==> config.mk <==
export PLATFORM = asap7
export DESIGN_NAME = pwm_compare
export DESIGN_NICKNAME = d
export VERILOG_FILES = /design/src/rtl/pwm_compare.sv
export SDC_FILE = /design/constraint.sdc
export NUM_CORES = 1
export LEC_CHECK = 0
export BUFFER_PORTS_ARGS = -buffer_cell BUFx2_ASAP7_75t_R
export CORE_MARGIN = 2
export CORE_UTILIZATION = 40
export CORNER = TC
export DETAILED_ROUTE_END_ITERATION = 8
export GPL_TIMING_DRIVEN = 0
export PLACE_DENSITY_LB_ADDON = 0.12
export SLEW_MARGIN = 20
export SYNTH_ARGS = -nofsm -noshare
export SYNTH_HDL_FRONTEND = slang
export SYNTH_SLANG_ARGS = --single-unit
==> constraint.sdc <==
# times in ps, capacitances in fF
create_clock -name clk -period 625 [get_ports clk]
set_input_delay 31.25 -clock clk [delete_from_list [all_inputs] [get_ports clk]]
set_output_delay 31.25 -clock clk [all_outputs]
set_load 2 [all_outputs]
==> src/rtl/pwm_compare.sv <==
// Registered PWM comparator behind the period counter.
// Duty updates are double-buffered and applied only at a period start.
module pwm_compare #(
  parameter int unsigned NBIT       = 5,
  parameter int unsigned MAXCOUNT   = 30,
  parameter int unsigned DUTY_RESET = 0
) (
  input  logic          clk,
  input  logic          reset,
  input  logic          enable,
  input  logic [NBIT-1:0] count_in,
  input  logic [NBIT:0] duty_in,
  input  logic          duty_valid,
  output logic          duty_ready,
  output logic          pwm_out,
  output logic          period_tick,
  output logic [NBIT:0] duty_active
);

  localparam logic [NBIT:0]   DMAX  = (NBIT+1)'(MAXCOUNT + 1);
  localparam logic [NBIT:0]   DRST  = (NBIT+1)'(DUTY_RESET);
  localparam logic [NBIT-1:0] CPRST = NBIT'(MAXCOUNT);

  logic [NBIT-1:0] cprev_q;
  logic [NBIT:0]   pend_q, pend_d;
  logic            pflag_q, pflag_d;
  logic [NBIT:0]   duty_q, duty_d;
  logic            pwm_q, pwm_d;
  logic            tick_q, tick_d;

  logic            bnd;
  logic            start;
  logic            load;
  logic            hs;
  logic [NBIT:0]   clamped;
  logic [NBIT:0]   duty_eff;

  assign bnd     = (count_in == '0) && (cprev_q != '0);
  assign start   = bnd && enable;
  assign load    = start && pflag_q;
  assign hs      = duty_valid && !pflag_q;
  assign clamped = (duty_in > DMAX) ? DMAX : duty_in;
  // A loading boundary compares against the incoming duty, not the old one.
  assign duty_eff = load ? pend_q : duty_q;

  always_comb begin
    pend_d  = pend_q;
    pflag_d = pflag_q;
    duty_d  = duty_q;
    if (load) begin
      duty_d  = pend_q;
      pflag_d = 1'b0;
    end else if (hs) begin
      pend_d  = clamped;
      pflag_d = 1'b1;
    end
    pwm_d  = enable && ({1'b0, count_in} < duty_eff);
    tick_d = start;
  end

  always_ff @(posedge clk or posedge reset) begin
    if (reset) begin
      cprev_q <= CPRST;
      pend_q  <= '0;
      pflag_q <= 1'b0;
      duty_q  <= DRST;
      pwm_q   <= 1'b0;
      tick_q  <= 1'b0;
    end else begin
      cprev_q <= count_in;
      pend_q  <= pend_d;
      pflag_q <= pflag_d;
      duty_q  <= duty_d;
      pwm_q   <= pwm_d;
      tick_q  <= tick_d;
    end
  end

  assign duty_ready  = !pflag_q;
  assign pwm_out     = pwm_q;
  assign period_tick = tick_q;
  assign duty_active = duty_q;

endmodule
==> results.yml, run 1 <==
logic_synthesis:
  synth-simple-area-share: 0.200
  synth_compound_area_frac: 0.147
  ys_seq_area_frac: 0.546
  ys_async_sr_fraction: 1.00
  ys_ff_latch: 19
  synth_xor_area_frac: 0
  netlist_instances: 90
  ys_warn_count: 1
  synthFlopType: "DFFASRHQNx1"
  synth.distinct_cells: 21
  syn_area_um2: 13.2
  synth_fa_ha_area_frac: 0
  synth_area_per_cell_um2: 0.147
  synth_comb_area_leader: "simple AND/OR/NAND/NOR gates"
  synth.top_cell.area_share: 0.546
  yosysTopAreaCell: "DFFASRHQNx1"
  yosys-top-cells-area: "DFFASRHQNx1 (55%), OA21x2 (7.7%), INVx1 (7.3%)"
placed_design:
  place.gp.congestion: 0.495
  dp_hpwl_um: 203
  placed_cell_area_um2: 16.8
  placement.io_buffers: 23
setup_path:
  r2r_start: "pflag_q"
  rrSetupSlack_ps: 335
  cp.required_ps: 657
  critPathKind: "reg -> reg"
  r2r_cells: 7
  startpoint_type: "register"
  path_max_fanout: 10
  worstPathArrival_ps: 322
  endpoint: "pwm_out"
  endpoint_kind: "register"
  worstReg2RegEnd: "pwm_out"
  startpoint: "pflag_q"
grt:
  grt_use_total: 0.0330
  grt_pass1_vias: 835
  grt_pass1_wl_um: 402
  grt_max_degree: 20
  grt_overflow_total: 0
floorplan:
  io-pin-count: 24
  rows: 20
  die_h_um: 9.74
  dieArea_um2: 94.9
  start_util: 0.431
  die_w_um: 9.74
  coreArea_um2: 30.6
sta:
  period_needed_ps: 290
  finalSetupViolCount: 0
  final_hold_viol_count: 0
  clock_skew_ps: 4.44
  slew_viol_final: 0
  rsz0062_at_grt: "no"
  slew_headroom: 0.463
  period_share: 0.464
  tightest_slew_ps: 172
  max_freq_mhz: 3450
  tns_ps: 0
clocking:
  cts-buffers-inserted: 3
  cts-root-buf: "BUFx2"
  cts.clk_slew.worst_paths_ps: 33
  clockBufferDepth: 2
  h-tree-depth: 1
  post-cts-setup-buffers: 0
  cts_tree: "done"
  cts.sinks: 19
  clk_latency_ps: 46
routing:
  ant_nets: 0
  vias_per_cell: 5.08
  firstDrtPassIters: 2
  wl_m3_um: 127
  drtIter0Drc: 31
  wl_m2_um: 100
  routed_wl_um: 260
  vias: 934
  wl_m4_um: 19
  wl_per_cell_um: 1.41
  drc: 0
pwr:
  p_leak_uw: 0.0127
  ir_drop_v: 0.00283
  power.density_nw_per_um2: 5060
cells_and_area:
  layout.nets: 160
  drive_gt1_frac: 0.417
  fillerInstances: 178
  finalInstanceArea_um2: 17.9
  diodes: 0
  areaGrowthSynthToFinish_pct: 35.7
job:
  drv_cap: 0
run_status:
  status: "completed"
hold_path:
  hold_class: "in -> reg"
[how the worst min path moves through the flow]
stage / from / end / cells past startpoint
6_report: count_in[1] / cprev_q[1] / 2
5_1_grt: count_in[1] / cprev_q[1] / 2
4_1_cts: count_in[2] / cprev_q[2] / 2
3_5_place_dp: count_in[0] / cprev_q[0] / 1
3_3_place_gp: count_in[0] / cprev_q[0] / 1
2_1_floorplan: count_in[0] / cprev_q[0] / 0
[critical path, stage by stage, from the launching register on]
cell and delay (ps):
DFFASRHQNx1 88, OR5x1 53, BUFx6f 25, BUFx12f 20
NAND2x1 12, AND4x1 34, OA31x2 28, OR3x1 15
[metrics by stage]
| stage | setup slack, ps | power, uW | std cells | utilization | hold WS [ps] |
|---|---|---|---|---|---|
| final | 335 | 90.6 | 184 | 0.585 | 4.48 |
| after global routing | 327 | 94.1 | 184 | 0.585 | 0.494 |
| after CTS | 333 | 91.1 | 180 | 0.575 | 0.243 |
| after detailed placement | 326 | 67.9 | 171 | 0.550 | 40.8 |
| after global placement | 324 | 67.6 | 171 | 0.550 | 40.6 |
| after floorplan | 349 | 60.5 | 108 | - | 20.9 |
[Yosys cell counts (2+ instances only)]
cell type	count
AND2x2	4
OR4x1	2
DFFASRHQNx1	19
OA21x2	10
INVx1	22
NOR2x1	2
OR2x2	4
OA211x2	3
OR3x1	7
NAND2x1	6
[placed cells by master, fill, tap and decap left out, drive strengths merged]
master     synthesis  routed
TIEHI              1      19
BUF                2      38
NOR2               2       2
NAND2              6       6
OA211              3       3
INV               22      22
DFFASRHQN         19      19
OA21              10      10
AND5               1       1
AO21               1       1
AND2               4       4
OA31               1       1
AO221              1       1
AND3               1       1
OAI21              1       1
OR4                2       2
OR2                4       4
OR5                1       1
OR3                7       7
AND4               1       1
[cell families (layout without fill, tap and decap cells)]
group / count (synthesis) / count (layout)
flip-flops: 19 / 19
AO/OA/AOI/OAI: 17 / 17
buffers and inverters: 24 / 60
AND/OR/NAND/NOR: 29 / 29
other: 1 / 19
[state kept, by name, indices dropped and copies added (netlist names)]
register	cells
duty_active	6
pwm_out	1
cprev_q	5
pend_q	5
period_tick	1
pflag_q	1
[what timing repair did]
item,4_1_cts,5_1_grt
resized for setup,0,0
endpoints found under the hold margin,5,4
hold buffers,5,4
[routing by layer]
layer	part of all wire	vias up	GRT usage
M7	0	-	0
M6	0	0	0
M5	0.046	0	0.0152
M4	0.073	15	0.0162
M3	0.49	41	0.0655
M2	0.38	502	0.0642
M1	-	376	-
[layout make-up]
cell class | count | area [um2] | share of cell area
plain buffers | 2 | 0.408 | 0.0228
clock buffers | 4 | 0.423 | 0.0236
inverters | 22 | 0.962 | 0.0537
multi-input cells | 46 | 4.58 | 0.256
flip-flops and latches | 19 | 7.20 | 0.402
well taps | 40 | 1.17 | 0.0651
tie cells | 19 | 0.831 | 0.0464
repair buffers | 32 | 2.33 | 0.130
[where the power goes]
group	internal (uW)	switching (uW)
clock	11.7	11.4
combinational	14.0	11.9
sequential	38.0	3.67
(Power assumes the default switching activity.)
==> run 2, diff against run 1 <==
==> constraint.sdc (replaced) <==
# times in ps, capacitances in fF
create_clock -name clk -period 240 [get_ports clk]
set_input_delay 12 -clock clk [delete_from_list [all_inputs] [get_ports clk]]
set_output_delay 12 -clock clk [all_outputs]
set_load 2 [all_outputs]
==> run 2 against run 1 <==
Net effect:
- sequential power grew to 2.6 times the previous value
- the flow now finishes with violations (setup timing)
- total power grew to 2.6 times the previous value
- combinational power grew to 2.7 times the previous value
- clock power grew to 2.6 times the previous value
- non-clock buffer count grew 13
- critical path depth grew 1
- cell count grew 7.1%
- maximum frequency grew 3.1%
- largest power group unchanged
- utilization grew 3.5 points
- setup slack lost 380 ps
- first-iteration DRC count grew 23%
- wire length grew 5.4%
==> results.yml, run 2 (synthesis gave the netlist of run 1 again) <==
clocking:
  h-tree-depth: 1
  clockBufferDepth: 2
  cts-root-buf: "BUFx2"
  clk_latency_ps: 46
  cts_tree: "done"
  cts-buffers-inserted: 3
  cts.clk_slew.worst_paths_ps: 35
  cts.sinks: 19
setup_path:
  worstPathArrival_ps: 316
  cp_slowest_stage_delay_ps: 61
  cp.required_ps: 275
  startpoint_type: "register"
  path_max_fanout: 7
  rrSetupSlack_ps: -41
  path_cells: "AND5x1, OR5x1, BUFx6f, BUFx12f, NAND2x2, AND4x1, OA31x2, OR3x1"
  endpoint_kind: "register"
  crit_slowest_cell: "DFFASRHQNx1"
  critPathKind: "reg -> reg"
pwr:
  ir_drop_v: 0.00751
  intPower_uw: 168
  p_sw_frac: 0.299
  share_comb_of_total_power: 0.296
  finalPower_uw: 240
  power.density_nw_per_um2: 12700
  p_leak_uw: 0.0142
  power.switching_uw: 71.7
  p_seq_frac: 0.453
  power_frac_clock: 0.251
grt:
  grt_max_degree: 20
  grt_pass1_wl_um: 423
  grt_overflow_total: 0
  grt_use_total: 0.0347
  grt_pass1_vias: 892
cells_and_area:
  mostFrequentLayoutCells: "BUFx2 (44), INVx1 (22), DFFASRHQNx1 (19), TIEHIx1 (19), OA21x2 (10)"
  diodes: 0
  final_util: 0.620
  fillerInstances: 183
  drive_gt1_frac: 0.471
  largest_reg_flops: 6
  layout.nets: 173
  layout_commonest_cell: "BUFx2"
  regArea_um2: 7.20
  multi_input_area_um2: 4.64
  areaGrowthSynthToFinish_pct: 43.8
  final_cells: 197
routing:
  routed_wl_um: 274
  firstDrtPassIters: 3
  vias_per_cell: 5.05
  wl_m4_um: 21
  vias: 994
  wl_per_cell_um: 1.39
  wl_m3_um: 137
  ant_nets: 0
  drc: 0
  wl_m2_um: 102
  drtIter0Drc: 38
floorplan:
  io-pin-count: 24
  start_util: 0.431
  die_h_um: 9.74
  rows: 20
  coreArea_um2: 30.6
  dieArea_um2: 94.9
  die_w_um: 9.74
sta:
  finalSetupViolCount: 2
  clock_skew_ps: 4.43
  max_freq_mhz: 3550
  rsz0062_at_grt: "yes"
  setup_ws_ps: -41.3
  final_hold_viol_count: 0
  slew_headroom: 0.464
  period_needed_ps: 281
  tightest_slew_ps: 172
  period_share: 1.17
  slew_viol_final: 0
job:
  drv_cap: 0
placed_design:
  place.gp.congestion: 0.495
  placement.io_buffers: 23
  dp_hpwl_um: 203
  placed_cells: 171
run_status:
  status: "complete, but fails checks"
  violations: "setup timing"
hold_path:
  hold_class: "in -> async"
## run 2: cell types whose count changed in the layout (fill, tap and decap cells not counted)
cell     change
NAND2x1      -1
NAND2x2      +1
BUFx3        +4
BUFx2        +9
## run 2: critical path: cells and delay by family (launching register included)
kind	cells	cell delay [ps]
simple gates	5	137
flops	1	61
buf+inv	2	43
compound gates	1	28
## run 2: power by group through the flow
stage | sequential [uW] | clock [uW] | combinational, uW
finish | 109 | 60.1 | 71.0
global placement | 111 | 0 | 65.0
floorplan | 110 | 0 | 47.4
detailed placement | 111 | 0 | 65.3
global route | 110 | 64.3 | 75.4
CTS | 109 | 61.6 | 70.5
## run 2: worst paths after layout
kind                                 from        endpoint  depth (start not counted)
max                            cprev_q[2]         pwm_out                          8
min                                 reset         pflag_q                          2
max reg2reg                    cprev_q[2]         pwm_out                          8
min reg2reg                duty_active[5]  duty_active[5]                          2
max in group asynchronous           reset      cprev_q[1]                          2
min in group clk                   enable     period_tick                          4
## run 2: per-stage QoR
| step | instance area [um2] | setup WS, ps | hold WS (ps) | TNS [ps] |
|---|---|---|---|---|
| detailed placement | 16.8 | -45.0 | 21.5 | -45.0 |
| CTS | 18.7 | -42.3 | 0.529 | -45.8 |
| finish | 19.0 | -41.3 | 0.916 | -44.7 |
| global placement | 16.8 | -44.6 | 21.3 | -44.6 |
| floorplan | 14.0 | -36.0 | 1.62 | -36.0 |
| global route | 19.0 | -50.0 | 0.0567 | -59.4 |
## run 2: metal layers
metal	global-route usage	vias to the layer above	share of wire
M7	0	-	0
M6	0	0	0
M5	0.0152	0	0.047
M4	0.0162	16	0.077
M3	0.0711	47	0.50
M2	0.0660	529	0.37
M1	-	402	-
## run 2: final cells by class
type,count,area share
Clock buffer,4,0.0223
Timing Repair Buffer,45,0.176
Multi-Input combinational cell,46,0.244
Tie cell,19,0.0438
Inverter,22,0.0507
Buffer,2,0.0215
Sequential cell,19,0.380
Tap cell,40,0.0615
## run 2: timing repair
item	in CTS	in global routing
endpoints found under the setup margin	1	3
hold endpoints to repair	7	4
resized for setup	1	0
setup buffers	4	0
hold buffers	14	4
pin swaps	4	0
==> run 3, diff against run 2 <==
--- a/config.mk
+++ b/config.mk
@@ -11,6 +11,7 @@
 export CORNER = TC
 export DETAILED_ROUTE_END_ITERATION = 8
 export GPL_TIMING_DRIVEN = 0
+export MAX_ROUTING_LAYER = M5
 export PLACE_DENSITY_LB_ADDON = 0.12
 export SLEW_MARGIN = 20
 export SYNTH_ARGS = -nofsm -noshare
==> run 3 against run 2 <==
Net effect:
- the flow still finishes with violations (setup timing)
- first-iteration DRC count down 18%
- non-clock buffer count did not move
- setup slack lost 0.12 ps
- wire length grew 0.73%
- register-to-register slack about the same
- global-route usage up 1.0 points
- sequential cell count unchanged
- combinational power about the same
- total power is 0.21% higher
- cell count did not move
==> results.yml, run 3 (synthesis gave the netlist of run 1 again) <==
setup_path:
  cp.required_ps: 276
  critPathKind: "reg -> reg"
  crit_slowest_cell: "DFFASRHQNx1"
  worstPathArrival_ps: 317
  startpoint_type: "register"
  path_buf_inv: 2
  cp_slowest_stage_delay_ps: 61
  cp_top_family: "simple AND/OR/NAND/NOR gates"
  path_cells: "AND5x1, OR5x1, BUFx6f, BUFx12f, NAND2x2, AND4x1, OA31x2, OR3x1"
  endpoint_kind: "register"
  path_max_fanout: 7
clocking:
  cts-root-buf: "BUFx2"
  h-tree-depth: 1
  cts-buffers-inserted: 3
  clk_latency_ps: 47
  cts.sinks: 19
  cts_tree: "done"
  cts.clk_slew.worst_paths_ps: 36
  clockBufferDepth: 2
cells_and_area:
  areaGrowthSynthToFinish_pct: 43.8
  final_cells: 197
  final_util: 0.620
  layout.nets: 173
  diodes: 0
  mostFrequentLayoutCells: "BUFx2 (44), INVx1 (22), DFFASRHQNx1 (19), TIEHIx1 (19), OA21x2 (10)"
  layout_commonest_cell: "BUFx2"
  largest_reg_flops: 6
  drive_gt1_frac: 0.471
pwr:
  p_sw_frac: 0.300
  power.switching_uw: 72.2
  ir_drop_v: 0.00755
  p_leak_uw: 0.0142
  intPower_uw: 168
  power.density_nw_per_um2: 12700
  p_seq_frac: 0.452
  finalPower_uw: 240
  power_frac_clock: 0.252
  share_comb_of_total_power: 0.295
placed_design:
  place_ws_ps: -45.0
  dp_hpwl_um: 203
  placed_cells: 171
  place.gp.congestion: 0.549
  placement.io_buffers: 23
sta:
  slew_headroom: 0.466
  setup_ws_ps: -41.5
  tns_ps: -45.0
  finalSetupViolCount: 2
  rsz0062_at_grt: "yes"
  slew_viol_final: 0
  final_hold_viol_count: 0
  tightest_slew_ps: 171
  period_needed_ps: 281
  clock_skew_ps: 4.68
  max_freq_mhz: 3550
  period_share: 1.17
floorplan:
  die_w_um: 9.74
  coreArea_um2: 30.6
  die_h_um: 9.74
  rows: 20
  io-pin-count: 24
  dieArea_um2: 94.9
  start_util: 0.431
routing:
  vias_per_cell: 5.09
  wl_per_cell_um: 1.40
  routed_wl_um: 276
  vias: 1003
  drc: 0
  ant_nets: 0
  firstDrtPassIters: 2
  drtIter0Drc: 31
job:
  drv_cap: 0
grt:
  grt_pass1_wl_um: 420
  grt_use_total: 0.0452
  grt_max_degree: 20
  grt_overflow_total: 0
  grt_pass1_vias: 894
run_status:
  status: "complete, but fails checks"
  violations: "setup timing"
hold_path:
  hold_class: "in -> async"
## run 3: cell counts in the layout (fill, tap and decap cells not counted)
No cell type changed its count.
## run 3: routing by layer
metal  wire (um)  vias up  GRT usage
M4            23       15     0.0171
M1             -      402          -
M6             0        0          -
M2           101      540     0.0660
M5            13        0     0.0156
M7             0        -          -
M3           137       46     0.0705
## run 3: path summary, 6_finish.rpt
| kind | startpoint | cells past startpoint | to | slack, ps |
|---|---|---|---|---|
| min in group clk | enable | 4 | period_tick | 2 |
| max in group asynchronous | reset | 2 | cprev_q[1] | 165 |
| worst min register to register | duty_active[5] | 2 | duty_active[5] | 69 |
| worst min-delay path | reset | 2 | pflag_q | 0.4 |
| worst max register to register | cprev_q[2] | 8 | pwm_out | -41 |
| worst max-delay path | cprev_q[2] | 8 | pwm_out | -41 |
## run 3: layout make-up
cell class	instances	area (um2)
Clock buffer	4	0.423
Buffer	2	0.408
Timing Repair Buffer	45	3.34
Multi-Input combinational cell	46	4.64
Tie cell	19	0.831
Fill cell	183	11.6
Inverter	22	0.962
Sequential cell	19	7.20
Tap cell	40	1.17
## run 3: stage by stage
| step | hold WS [ps] | cell area, um2 |
|---|---|---|
| 2_1_floorplan | 1.62 | 14.0 |
| 3_3_place_gp | 21.3 | 16.8 |
| 3_5_place_dp | 21.5 | 16.8 |
| 4_1_cts | 0.520 | 18.7 |
| 5_1_grt | 0.214 | 19.0 |
| 6_report | 0.388 | 19.0 |
## run 3: repair_timing
action,in CTS,in global routing
endpoints found under the setup margin,1,3
hold buffers,14,4
pin swaps,4,0
gates resized for setup,1,0
setup buffers,4,0
endpoints found under the hold margin,7,4
## run 3: worst reg2reg max path, delay by kind of cell (launching register included)
kind                   cells  stage delay, ps
AOI/OAI and AO/OA          1              28
buffers and inverters      2              43
DFF                        1              61
and+or+nand+nor            5             138
## run 3: power by group through the flow
| stage | registers (uW) | clock network (uW) | logic, uW |
|---|---|---|---|
| CTS | 109 | 61.6 | 70.5 |
| floorplan | 110 | 0 | 47.4 |
| finish | 109 | 60.7 | 71.0 |
| global route | 110 | 64.3 | 75.4 |
| global placement | 111 | 0 | 65.0 |
| detailed placement | 111 | 0 | 65.3 |
